--- src/rtl/seq_mult_ctl.sv ---
// Sequential shift-add multiplier with an integrated start/busy/done control FSM.
// Signed operands are converted to magnitudes before the loop and the sign is
// reapplied to the product at the end. This keeps the iteration loop purely unsigned.
// Latency from start acceptance to done is WIDTH+1 cycles. A new start is
// accepted in the cycle where done is high.
module seq_mult_ctl #(
  parameter int WIDTH = 4,
  parameter int CNT_W = 5
) (
  input  logic                 clk,
  input  logic                 reset,
  input  logic                 start,
  input  logic                 sgn,
  input  logic [WIDTH-1:0]     da,
  input  logic [WIDTH-1:0]     db,
  output logic                 busy,
  output logic                 done,
  output logic [2*WIDTH-1:0]   p
);

  typedef enum logic [1:0] {
    IDLE = 2'd0,
    RUN  = 2'd1,
    FIN  = 2'd2
  } state_t;

  state_t               state;
  state_t               state_nxt;
  logic [CNT_W-1:0]     cnt;
  logic [WIDTH-1:0]     mcand;
  logic [WIDTH-1:0]     mplier;
  logic [2*WIDTH-1:0]   acc;
  logic                 neg;
  logic [WIDTH:0]       sum;
  logic [WIDTH-1:0]     mag_a;
  logic [WIDTH-1:0]     mag_b;

  // Operand magnitudes; -(-2**(WIDTH-1)) wraps to 2**(WIDTH-1), which is exact as unsigned.
  always_comb begin
    mag_a = (sgn && da[WIDTH-1]) ? -da : da;
    mag_b = (sgn && db[WIDTH-1]) ? -db : db;
  end

  // One iteration: conditionally add the multiplicand into the upper half, carry kept.
  always_comb begin
    sum = {1'b0, acc[2*WIDTH-1:WIDTH]} + (mplier[0] ? {1'b0, mcand} : '0);
  end

  // State register.
  // NOTE: sequential state uses non-blocking (<=) so every flop samples pre-edge values.
  always_ff @(posedge clk or posedge reset) begin
    if (reset) state <= IDLE;
    else       state <= state_nxt;
  end

  // Next-state decode.
  always_comb begin
    // NOTE: default first so every path assigns state_nxt and no latch is inferred.
    state_nxt = state;
    unique case (state)
      IDLE:    if (start) state_nxt = RUN;
      RUN:     if (cnt == CNT_W'(1)) state_nxt = FIN;
      FIN:     state_nxt = IDLE;
      default: state_nxt = IDLE;
    endcase
  end

  // Busy is decoded directly from the state.
  assign busy = (state != IDLE);

  // Datapath: operand capture, shift-add loop, sign fix-up and registered outputs.
  always_ff @(posedge clk or posedge reset) begin
    if (reset) begin
      cnt    <= '0;
      mcand  <= '0;
      mplier <= '0;
      acc    <= '0;
      neg    <= 1'b0;
      p      <= '0;
      done   <= 1'b0;
    end else begin
      done <= 1'b0;
      unique case (state)
        IDLE: begin
          if (start) begin
            mcand  <= mag_a;
            mplier <= mag_b;
            neg    <= sgn & (da[WIDTH-1] ^ db[WIDTH-1]);
            acc    <= '0;
            cnt    <= CNT_W'(WIDTH);
          end
        end
        RUN: begin
          acc    <= {sum, acc[WIDTH-1:1]};
          mplier <= mplier >> 1;
          cnt    <= cnt - 1'b1;
        end
        FIN: begin
          p    <= neg ? -acc : acc;
          done <= 1'b1;
        end
        default: ;
      endcase
    end
  end

endmodule

--- config.mk ---
export PLATFORM = asap7
export DESIGN_NAME = seq_mult_ctl
export DESIGN_NICKNAME = d
export VERILOG_FILES = /design/src/rtl/seq_mult_ctl.sv
export SDC_FILE = /design/constraint.sdc
export NUM_CORES = 1
export LEC_CHECK = 0
export ABC_AREA = 1
export ABC_CLOCK_PERIOD_IN_PS = 250
export BUFFER_PORTS_ARGS = -buffer_cell BUFx3_ASAP7_75t_R
export CAP_MARGIN = 10
export CORE_ASPECT_RATIO = 1.75
export CORE_UTILIZATION = 59
export CORNER = TC
export DETAILED_ROUTE_END_ITERATION = 7
export PLACE_DENSITY_LB_ADDON = 0.2
export RECOVER_POWER = 100
export SETUP_SLACK_MARGIN = 15.0
export SYNTH_ARGS = -nofsm -noshare
export SYNTH_HDL_FRONTEND = slang
export SYNTH_SLANG_ARGS = --single-unit
export TNS_END_PERCENT = 1
--- constraint.sdc ---
# times in ps, capacitances in fF
create_clock -name clk -period 250 [get_ports clk]
set_input_delay 37.5 -clock clk [delete_from_list [all_inputs] [get_ports clk]]
set_output_delay 37.5 -clock clk [all_outputs]
set_load 2 [all_outputs]
### After elaboration in Yosys (flattened, before gate mapping)

Index checks and enable logic that the tools add are counted.

* muxes and demuxes: 14
* reduce and logical (&&, ||, !) cells: 8
* shift operators: 0
* magnitude comparators: 0
* add/subtract/negate cells: 5
* divide/modulo/power cells: 0
* $mul: 0
* eq/ne operators: 5
* bitwise gates (word level): 2

Operators with widths (count)
* 2-to-1 mux 4 bit: 4
* 2-to-1 mux 8 bit: 2
* case mux 8 bit (2 select lines): 1
* case mux 5 bit (2 select lines): 1
* negator 4 bit: 2
* negator 8 bit: 1
* case mux 4 bit (2 select lines): 1
* AND reduction 2 bit: 3
* adder 4 x 4 -> 5 bit: 1
* equality test 5 x 1 -> 1 bit (second input constant): 1
* 2-to-1 mux 5 bit: 1
* subtractor 5 x 1 -> 5 bit (second input constant): 1
* 2-to-1 mux 2 bit: 2
* inequality test 2 bit (second input constant): 2
* case mux 2 bit (2 select lines): 1
* nonzero test 2 bit: 2
* equality test 2 x 1 -> 1 bit (second input constant): 1
* equality test 2 bit (second input constant): 1
* logical AND 1 bit: 2
* zero test 2 bit: 1
* AND 1 bit: 1
* 2-to-1 mux 1 bit: 1
* XOR 1 bit: 1

* ROM bits: 0
* RAM bits: 0
* word-level logic and storage cells: 42
* latch bits: 0
* memories: 0
* register bits after elaboration: 33
* input bits: 12
* output and inout bits: 10

### Longest topological paths before layout

Gate-level depths: netlist of run 1.

* depth in word-level cells: 4
* depth in mapped cells: 7
* gate-level depth less buffers: 6

### Least setup slack after synthesis of run 1

No wires, ideal clock.

* path type: reg-to-reg
* from: reg mplier[0]
* to: reg acc[7]
* buffers on the path: 2
* cell stages (with the launch flop): 8
* library setup time: 23.3 ps
* setup slack: 21.3 ps
* arrival time: 205.4 ps
* path through: DFFASRHQNx1 -> BUFx6f -> OR3x1 -> BUFx6f -> FAx1 -> NAND2x1 -> AND3x1 -> OAI21x1

* longest elaborated chain between the ends: 3

Ends and longest elaborated chain
* from (decl): line 31 `logic [WIDTH-1:0] mplier;`
* from (signal assigned): line 87 `mplier <= mag_b;`
* from (signal assigned): line 95 `mplier <= mplier >> 1;`
* 2-to-1 mux 4 bit: line 46 `sum = {1'b0, acc[2*WIDTH-1:WIDTH]} + (mplier[0] ? {1'b0, mcand} : '0);`
* adder 4 x 4 -> 5 bit: line 46
* case mux 8 bit (2 select lines): line 83 `unique case (state)`
* to (signal assigned): line 94 `acc <= {sum, acc[WIDTH-1:1]};`
* to (decl): line 32 `logic [2*WIDTH-1:0] acc;`

Every way passes these cells.
A chain may end at the register's enable or synchronous reset.

### Worst setup path in the final report of run 1

* from: reg state[1]
* to: reg neg

* longest elaborated chain between the ends: 2

Ends and longest elaborated chain
* from (decl): line 27 `state_t state;`
* from (signal assigned): line 53 `else state <= state_nxt;`
* zero test 2 bit: line 83
* AND reduction 2 bit (no source line)
* to (signal assigned): line 88 `neg <= sgn & (da[WIDTH-1] ^ db[WIDTH-1]);`
* to (decl): line 33 `logic neg;`

Every way passes these cells.

==> flow_metrics.py, run 1 <==
metrics = {
    "status": {
        "status": "finished, final reports clean",
    },
    "synth": {
        "synthArstFlopShare": 1.00,
        "synth_cells": 194,
        "synth_area_um2": 27.5,
        "synth_seq_area_share": 0.456,
        "synth_top_area_frac": 0.456,
        "ys_ff_latch": 33,
        "yosysWarnings": 1,
        "synth_area_leader_cell": "DFFASRHQNx1",
        "synth.avg_cell_area_um2": 0.142,
        "synth_flop_cell": "DFFASRHQNx1",
        "netlist_top_cells_area": "DFFASRHQNx1 46%, XOR2x2 6.4%, AO21x1 5.7%",
        "synth_cell_types": 31,
    },
    "cts": {
        "cts-buffers-inserted": 5,
        "cts_setup_buffers": 0,
        "clockRootBuffer": "BUFx2",
        "clk_latency_ps": 51,
        "cts_buffer_depth": 2,
        "cts_resized": 0,
        "cts_max_level": 2,
        "cts.clk_slew.worst_paths_ps": 30,
        "cts_sinks": 33,
        "cts_tree": "done",
        "ctsHoldBuffers": 0,
    },
    "routing": {
        "antenna_left": 0,
        "viasPerCell": 5.49,
        "dr.pass1.iters": 3,
        "drtIter0Drc": 35,
        "drc": 0,
        "vias": 1768,
        "drt-total-wl_um": 469,
        "routedWlPerCell_um": 1.46,
    },
    "sta": {
        "min_period_ps": 238,
        "fin_tns_setup_ps": 0,
        "max_freq_ghz": 4.20,
        "rsz0062_at_grt": "true",
        "relSlewSlack": 0.681,
        "post-route-period-util": 0.951,
        "worst_pin_slew_ps": 102,
        "setup_violations": 0,
        "finalClockSkew_ps": 4.69,
        "fin_hold_ws_ps": 2.85,
        "slew_viol_final": 0,
        "hold_viol": 0,
    },
    "place": {
        "numPortBuffers": 21,
        "gp_congestion": 0.538,
        "dp_hpwl_um": 387,
    },
    "floorplanning": {
        "initial_core_util": 0.601,
        "core_um2": 45.7,
        "core.rowCount": 33,
        "io_pins": 22,
        "die_x_um": 7.16,
        "die_h_um": 11.0,
        "dieArea_um2": 78.9,
    },
    "layout": {
        "final_cell_mix": "33 x DFFASRHQNx1, 33 x TIEHIx1, 32 x INVx1, 22 x BUFx2, 18 x AO21x1",
        "layout-drive-gt1-share": 0.285,
        "antenna_cells": 0,
        "area_growth_syn_to_layout_pct": 20.7,
        "nNetsFinal": 269,
    },
    "grt": {
        "track_usage": 0.0776,
        "grt.overflow.total": 0,
        "grt_pass1_vias": 1774,
        "grt_max_degree": 22,
        "grt_pass1_wl_um": 770,
    },
    "run": {
        "maxCapViolations": 0,
    },
    "worst_setup_path": {
        "reg2reg_to": "neg",
        "r2r_cells": 6,
        "critical_path.max_fanout": 10,
        "critPathKind": "reg2reg",
        "r2r_slack_ps": 12,
        "startpoint_type": "register",
        "reg2reg_from": "state[1]",
        "startpoint": "state[1]",
        "end_kind": "register",
        "crit_required_ps": 285,
        "endpoint": "neg",
        "crit_arrival_ps": 273,
    },
    "pwr": {
        "powerDensity_mw_per_mm2": 24000,
        "ir_worst_vdd_v": 0.0107,
        "leakage_nw": 21.3,
    },
    "worst_hold_path": {
        "hold_depth": 2,
        "hp-class": "in2reg",
    },
}
[per-layer routing]
layer  vias to the layer above  routed length [um]  global-route usage
M1                         712                   -                   -
M2                         978                 132               0.122
M3                          62                 290               0.193
M4                          16                  29              0.0235
M5                           0                  15              0.0306
M6                           0                   0                   0
M7                           -                   0                   0
[per-stage QoR]
stage          std cells  setup WS (ps)   util  total power, mW  instance area (um^2)
2_1_floorplan        226           21.3      -            0.643                  28.9
3_3_place_gp         315           20.4  0.718            0.719                  32.8
3_5_place_dp         315           19.0  0.718            0.725                  32.8
4_1_cts              322           15.1  0.731            0.809                  33.4
5_1_grt              322           5.52  0.725            0.825                  33.1
6_report             322           12.2  0.725            0.795                  33.1
[area by class of cell]
cell class	count	area, um^2
repair buffers	30	2.45
clock buffers	7	0.612
multi-input cells	119	12.7
tie cells	33	1.44
fillers	269	12.6
flip-flops and latches	33	12.5
well taps	66	1.92
inverters	34	1.52
[registers in the layout, summed over array words and instances, names as in the netlist]
register,flops
acc,8
p,8
cnt,5
mcand,4
mplier,4
state,2
done,1
neg,1
[worst min-delay path by stage]
stage	from	endpoint	slack [ps]
CTS	da[0]	mcand[0]	3
global route	da[0]	mcand[0]	0.6
floorplan	da[3]	mcand[3]	45
global placement	mplier[2]	mplier[2]	56
finish	da[0]	mcand[0]	3
detailed placement	mplier[2]	mplier[2]	57
[critical path, cell delays in order, from the launching register on]
cell         delay, ps
DFFASRHQNx1         71
BUFx6f              27
NAND2x2             10
NOR2x1              23
BUFx2               41
AND3x1              31
AO21x1              16
[Yosys cell counts, types with 2 or more instances]
cell	n
NOR2x1	17
INVx1	32
OR3x1	4
OA21x2	6
BUFx3	3
AO32x1	7
XOR2x2	11
AND2x2	8
BUFx6f	2
AND3x1	6
DFFASRHQNx1	33
OAI21x1	11
BUFx2	2
OR2x2	3
AOI21x1	7
AO21x1	18
NAND2x1	9
INVx2	2
[logic make-up after synthesis]
logic type,share of synthesized area
AOI/OAI and AO/OA,0.200
xor gates and xnor gates,0.0701
adders and majority gates,0.00743
buffers and inverters,0.0807
DFF,0.456
other,0.00159
and+or+nand+nor,0.184
[report_power, final]
part | total (mW) | leakage [nW] | internal [mW] | switching, mW
logic | 0.410 | 15.2 | 0.206 | 0.204
clock network | 0.0869 | 0.648 | 0.0376 | 0.0493
registers | 0.298 | 5.47 | 0.237 | 0.0608
No activity file was read; power rests on OpenSTA's default activity.
==> inputs of run 2 (changes only) <==
GPL_TIMING_DRIVEN = 0   (was not set)
==> flow_metrics.py, run 2 (synthesis gave the netlist of run 1 again) <==
metrics = {
    "layout": {
        "final_cell_mix": "33 x DFFASRHQNx1, 33 x TIEHIx1, 32 x INVx1, 20 x BUFx2, 18 x AO21x1",
        "antenna_cells": 0,
        "layout-drive-gt1-share": 0.291,
        "nNetsFinal": 271,
        "top_regs": "acc x8, p x8, cnt x5",
        "area_growth_syn_to_layout_pct": 21.7,
        "fin_cells": 324,
        "fillCellCount": 271,
    },
    "grt": {
        "grt_max_degree": 34,
        "grt_pass1_wl_um": 784,
        "grt.overflow.total": 0,
        "track_usage": 0.0773,
        "grt_pass1_vias": 1874,
    },
    "pwr": {
        "p_int_mw": 0.485,
        "pwr-share-seq": 0.373,
        "power.switching_mw": 0.315,
        "switching_share": 0.394,
        "ir_worst_vdd_v": 0.00993,
        "combPwrFrac": 0.518,
        "leakage_nw": 21.9,
        "finalPower_mw": 0.801,
        "powerDensity_mw_per_mm2": 24000,
        "power.share.clock": 0.108,
    },
    "routing": {
        "vias": 1843,
        "drt-total-wl_um": 461,
        "drc": 0,
        "drtIter0Drc": 40,
        "viasPerCell": 5.69,
        "dr.pass1.iters": 3,
        "routedWlPerCell_um": 1.42,
        "antenna_left": 0,
    },
    "cts": {
        "cts_sinks": 33,
        "clockRootBuffer": "BUFx2",
        "cts.clk_slew.worst_paths_ps": 27,
        "cts_max_level": 2,
        "cts-buffers-inserted": 5,
        "cts_buffer_depth": 2,
        "clk_latency_ps": 51,
        "cts_tree": "done",
        "ctsHoldBuffers": 0,
        "cts_resized": 0,
    },
    "sta": {
        "hold_viol": 0,
        "min_period_ps": 236,
        "fin_tns_setup_ps": 0,
        "relSlewSlack": 0.112,
        "post-route-period-util": 0.944,
        "finalClockSkew_ps": 4.96,
        "setup_violations": 0,
        "max_freq_ghz": 4.24,
        "fin_ws_ps": 14.1,
        "worst_pin_slew_ps": 284,
        "slew_viol_final": 0,
        "rsz0062_at_grt": "true",
    },
    "worst_setup_path": {
        "critPathKind": "reg2reg",
        "critical_path.max_fanout": 7,
        "crit_arrival_ps": 269,
        "startpoint_type": "register",
        "crit_required_ps": 283,
        "r2r_cells": 7,
        "end_kind": "register",
    },
    "place": {
        "numPortBuffers": 21,
        "dp_hpwl_um": 365,
        "gp_congestion": 0.507,
        "dp_slack_ps": 2.10,
        "dp.cells": 313,
    },
    "floorplanning": {
        "initial_core_util": 0.601,
        "core_um2": 45.7,
        "die_x_um": 7.16,
        "die_h_um": 11.0,
        "core.rowCount": 33,
        "io_pins": 22,
        "dieArea_um2": 78.9,
    },
    "worst_hold_path": {
        "hold_depth": 2,
        "hp-class": "in2reg",
    },
    "run": {
        "maxCapViolations": 0,
    },
    "status": {
        "status": "finished, final reports clean",
    },
}
-- run 2: changes by cell type in the layout (fill, tap and decap cells not counted), sizes merged --
cell	change
BUF	+2
-- run 2: final cells by class --
class | count | area [um^2] | area share
multi-input cells | 119 | 12.7 | 0.380
clock buffers | 7 | 0.612 | 0.0183
repair buffers | 25 | 2.03 | 0.0607
inverters | 34 | 1.52 | 0.0454
tie cells | 33 | 1.44 | 0.0432
well taps | 66 | 1.92 | 0.0576
plain buffers | 7 | 0.685 | 0.0205
flip-flops and latches | 33 | 12.5 | 0.375
-- run 2: critical path, stage by stage, from the launching register on --
cell	delay (ps)
DFFASRHQNx1	64
BUFx6f	25
OR3x1	30
BUFx6f	19
FAx1	28
NAND2x1	18
AND3x1	23
OAI21x1	12
-- run 2: power groups by stage --
stage	Combinational [mW]	Sequential [mW]	Clock [mW]
global placement	0.407	0.304	0
detailed placement	0.412	0.306	0
CTS	0.416	0.299	0.0871
global route	0.436	0.303	0.0918
floorplan	0.347	0.296	0
finish	0.415	0.299	0.0868
-- run 2: timing repair --
action / 4_1_cts / 5_1_grt
hold endpoints to repair: 0 / 0
pin swaps: 0 / 4
endpoints found under the setup margin: 18 / 6
setup buffers: 1 / 3
-- run 2: worst paths after layout --
| check | to | startpoint | slack [ps] |
|---|---|---|---|
| worst min register to register | mplier[2] | mplier[2] | 56 |
| worst max-delay path | acc[7] | mplier[0] | 14 |
| worst min-delay path | mcand[0] | da[0] | 5 |
| min in group asynchronous | state[1] | reset | 54 |
| max in group asynchronous | acc[6] | reset | 146 |
| worst max register to register | acc[7] | mplier[0] | 14 |
-- run 2: per-layer routing --
layer  up-vias  routed length (um)  global-route usage
M7           -                   0                   0
M6           0                   0                   0
M5           0                  14              0.0259
M4          15                  34              0.0262
M3          84                 279               0.183
M2        1028                 132               0.135
M1         716                   -                   -
-- run 2: through the flow --
step	instance area, um^2	hold WS, ps	util
global route	33.4	2.32	0.731
detailed placement	32.6	57.3	0.714
CTS	33.3	4.54	0.729
floorplan	28.9	45.2	-
finish	33.4	5.44	0.731
global placement	32.6	56.6	0.714
==> inputs of run 3 (changes only) <==
ABC_AREA = 0   (was 1)
CORE_MARGIN = 1.2   (was not set)
CTS_CLUSTER_DIAMETER = 15   (was not set)
==> flow_metrics.py, run 3 <==
metrics = {
    "place": {
        "dp_hpwl_um": 361,
        "dp_slack_ps": -37.2,
        "numPortBuffers": 21,
        "gp_congestion": 0.476,
        "dp.cells": 314,
    },
    "pwr": {
        "combPwrFrac": 0.553,
        "pwr-share-seq": 0.346,
        "leakage_nw": 25.0,
        "p_int_mw": 0.540,
        "switching_share": 0.368,
        "power.share.clock": 0.101,
        "powerDensity_mw_per_mm2": 24400,
        "ir_worst_vdd_v": 0.00986,
        "power.switching_mw": 0.315,
    },
    "grt": {
        "grt_max_degree": 34,
        "grt.overflow.total": 0,
        "grt_pass1_wl_um": 778,
        "use_m3": 0.162,
        "use_m2": 0.118,
        "gr-max-usage-layer": "M3",
        "grt_pass1_vias": 1749,
        "use_m4": 0.0200,
        "track_usage": 0.0669,
    },
    "sta": {
        "slew_viol_final": 0,
        "worst_pin_slew_ps": 275,
        "min_period_ps": 283,
        "hold_viol": 0,
        "relSlewSlack": 0.139,
        "fin_hold_ws_ps": 6.48,
        "finalClockSkew_ps": 4.66,
        "setup_violations": 4,
        "fin_ws_ps": -32.8,
        "post-route-period-util": 1.13,
        "max_freq_ghz": 3.54,
        "rsz0062_at_grt": "true",
    },
    "routing": {
        "drt-total-wl_um": 467,
        "antenna_left": 0,
        "dr.pass1.iters": 2,
        "vias": 1883,
        "drtIter0Drc": 29,
        "routedWlPerCell_um": 1.42,
        "drc": 0,
        "viasPerCell": 5.74,
    },
    "status": {
        "violations": "setup timing",
        "status": "finished with violations",
    },
    "cts": {
        "cts_tree": "done",
        "cts_max_level": 2,
        "cts-buffers-inserted": 5,
        "clockRootBuffer": "BUFx2",
        "cts_buffer_depth": 2,
        "clk_latency_ps": 51,
        "cts.clk_slew.worst_paths_ps": 30,
        "ctsHoldBuffers": 0,
        "cts_sinks": 33,
    },
    "worst_setup_path": {
        "crit_arrival_ps": 314,
        "r2r_cells": 8,
        "critPathKind": "reg2reg",
        "crit_required_ps": 281,
        "end_kind": "register",
        "startpoint_type": "register",
        "critical_path.max_fanout": 4,
        "reg2reg_to": "acc[7]",
        "cp_common_cell": "AO21x1",
        "cpPeakStageDelay_ps": 65,
        "critical_path.slowest_cell": "DFFASRHQNx1",
        "r2r_slack_ps": -33,
        "crit_chain": "BUFx6f > OR3x1 > FAx1 > INVx1 > AO21x1 > AO21x1 > AO21x1 > AOI22x1",
        "reg2reg_from": "mplier[0]",
    },
    "synth": {
        "ys_ff_latch": 33,
        "synth_common_cells": "33 x DFFASRHQNx1, 23 x AO21x1, 23 x INVx1",
        "synth_area_leader_cell": "DFFASRHQNx1",
        "synth.avg_cell_area_um2": 0.147,
        "yosysWarnings": 1,
        "synthArstFlopShare": 1.00,
        "synth_cell_types": 34,
        "synth_top_area_frac": 0.437,
        "yosysMostFrequentCell": "DFFASRHQNx1",
        "synth_seq_area_share": 0.437,
        "synth_cells": 195,
        "synth_area_um2": 28.6,
        "netlist_top_cells_area": "DFFASRHQNx1 44%, AO21x1 7.0%, XNOR2x2 4.5%",
        "synth_flop_cell": "DFFASRHQNx1",
    },
    "floorplanning": {
        "initial_core_util": 0.620,
        "io_pins": 22,
        "core.rowCount": 33,
        "die_h_um": 11.6,
        "die_x_um": 7.66,
        "dieArea_um2": 89.0,
        "core_um2": 46.2,
    },
    "run": {
        "maxCapViolations": 0,
    },
    "layout": {
        "final_util": 0.758,
        "area_growth_syn_to_layout_pct": 22.4,
        "fin_cells": 328,
        "multi_input_area_um2": 13.6,
        "top_regs": "acc x8, p x8, cnt x5",
        "nNetsFinal": 275,
        "seq_area_um2": 12.5,
        "layout-drive-gt1-share": 0.351,
        "final_cell_mix": "33 x DFFASRHQNx1, 33 x TIEHIx1, 27 x BUFx3, 23 x INVx1, 23 x AO21x1",
        "antenna_cells": 0,
        "fillCellCount": 238,
    },
    "worst_hold_path": {
        "hold_path_startpoint": "da[0]",
        "hp-class": "in2reg",
        "worstHoldEndpoint": "mcand[0]",
        "hold_depth": 2,
    },
}
==> run 3: cell count changes in the layout (fill, tap and decap cells not counted), moves of 7 or more <==
cell,delta
INVx1,-9
BUFx3,+11
BUFx2,-11
XNOR2x2,+7
==> run 3: logic make-up (layout without fill, tap and decap cells) <==
kind of cell / count (synthesis) / count (layout) / share of synthesized area
compound gates: 56 / 56 / 0.207
fa+ha+maj: 1 / 1 / 0.00713
flops: 33 / 33 / 0.437
buf+inv: 35 / 70 / 0.0871
simple gates: 53 / 53 / 0.169
xor+xnor: 16 / 16 / 0.0912
other cells: 1 / 33 / 0.00153
==> run 3: stage by stage <==
step	total power, mW	area, um^2	setup TNS, ps
after global routing	0.886	35.0	-90.2
after floorplan	0.680	30.0	-44.4
after detailed placement	0.753	33.8	-68.0
after CTS	0.848	34.7	-75.5
final	0.855	35.0	-69.5
after global placement	0.746	33.8	-64.6
==> run 3: worst max path at each step <==
stage / start / to / cells past startpoint
after global routing: mplier[0] / acc[7] / 8
after CTS: mplier[0] / acc[7] / 8
final: mplier[0] / acc[7] / 8
after floorplan: acc[4] / acc[7] / 8
after global placement: acc[4] / acc[7] / 8
after detailed placement: acc[4] / acc[7] / 8
==> run 3: layout make-up <==
class,instances,area share
well taps,66,0.0550
tie cells,33,0.0412
repair buffers,28,0.0691
flip-flops and latches,33,0.357
inverters,24,0.0312
plain buffers,11,0.0412
clock buffers,7,0.0175
multi-input cells,126,0.388
==> run 3: what timing repair did <==
| item | 4_1_cts | 5_1_grt |
|---|---|---|
| pin swaps | 3 | 2 |
| hold endpoints to repair | 0 | 0 |
| gates resized for setup | 0 | 3 |
| setup buffers | 4 | 3 |
| endpoints found under the setup margin | 4 | 9 |
| cloned | 0 | 0 |
==> run 3: critical path, delay by kind of cell, from the launching register on <==
| kind | cells | cell delay, ps |
|---|---|---|
| AOI/OAI and AO/OA | 4 | 86 |
| adders and majority gates | 1 | 39 |
| buffers and inverters | 2 | 39 |
| DFF | 1 | 65 |
| and+or+nand+nor | 1 | 34 |
==> run 3: routing by layer <==
layer  routed length (um)  vias to the layer above
M3                    278                       97
M6                      0                        0
M5                      8                        0
M4                     37                        9
M2                    143                     1039
M7                      0                        -
M1                      -                      738
==> run 3: power groups by stage <==
stage | Clock [mW] | Combinational (mW) | Sequential, mW
floorplan | 0 | 0.386 | 0.294
global placement | 0 | 0.445 | 0.301
detailed placement | 0 | 0.450 | 0.303
CTS | 0.0869 | 0.463 | 0.298
global route | 0.0908 | 0.493 | 0.301
finish | 0.0860 | 0.473 | 0.296
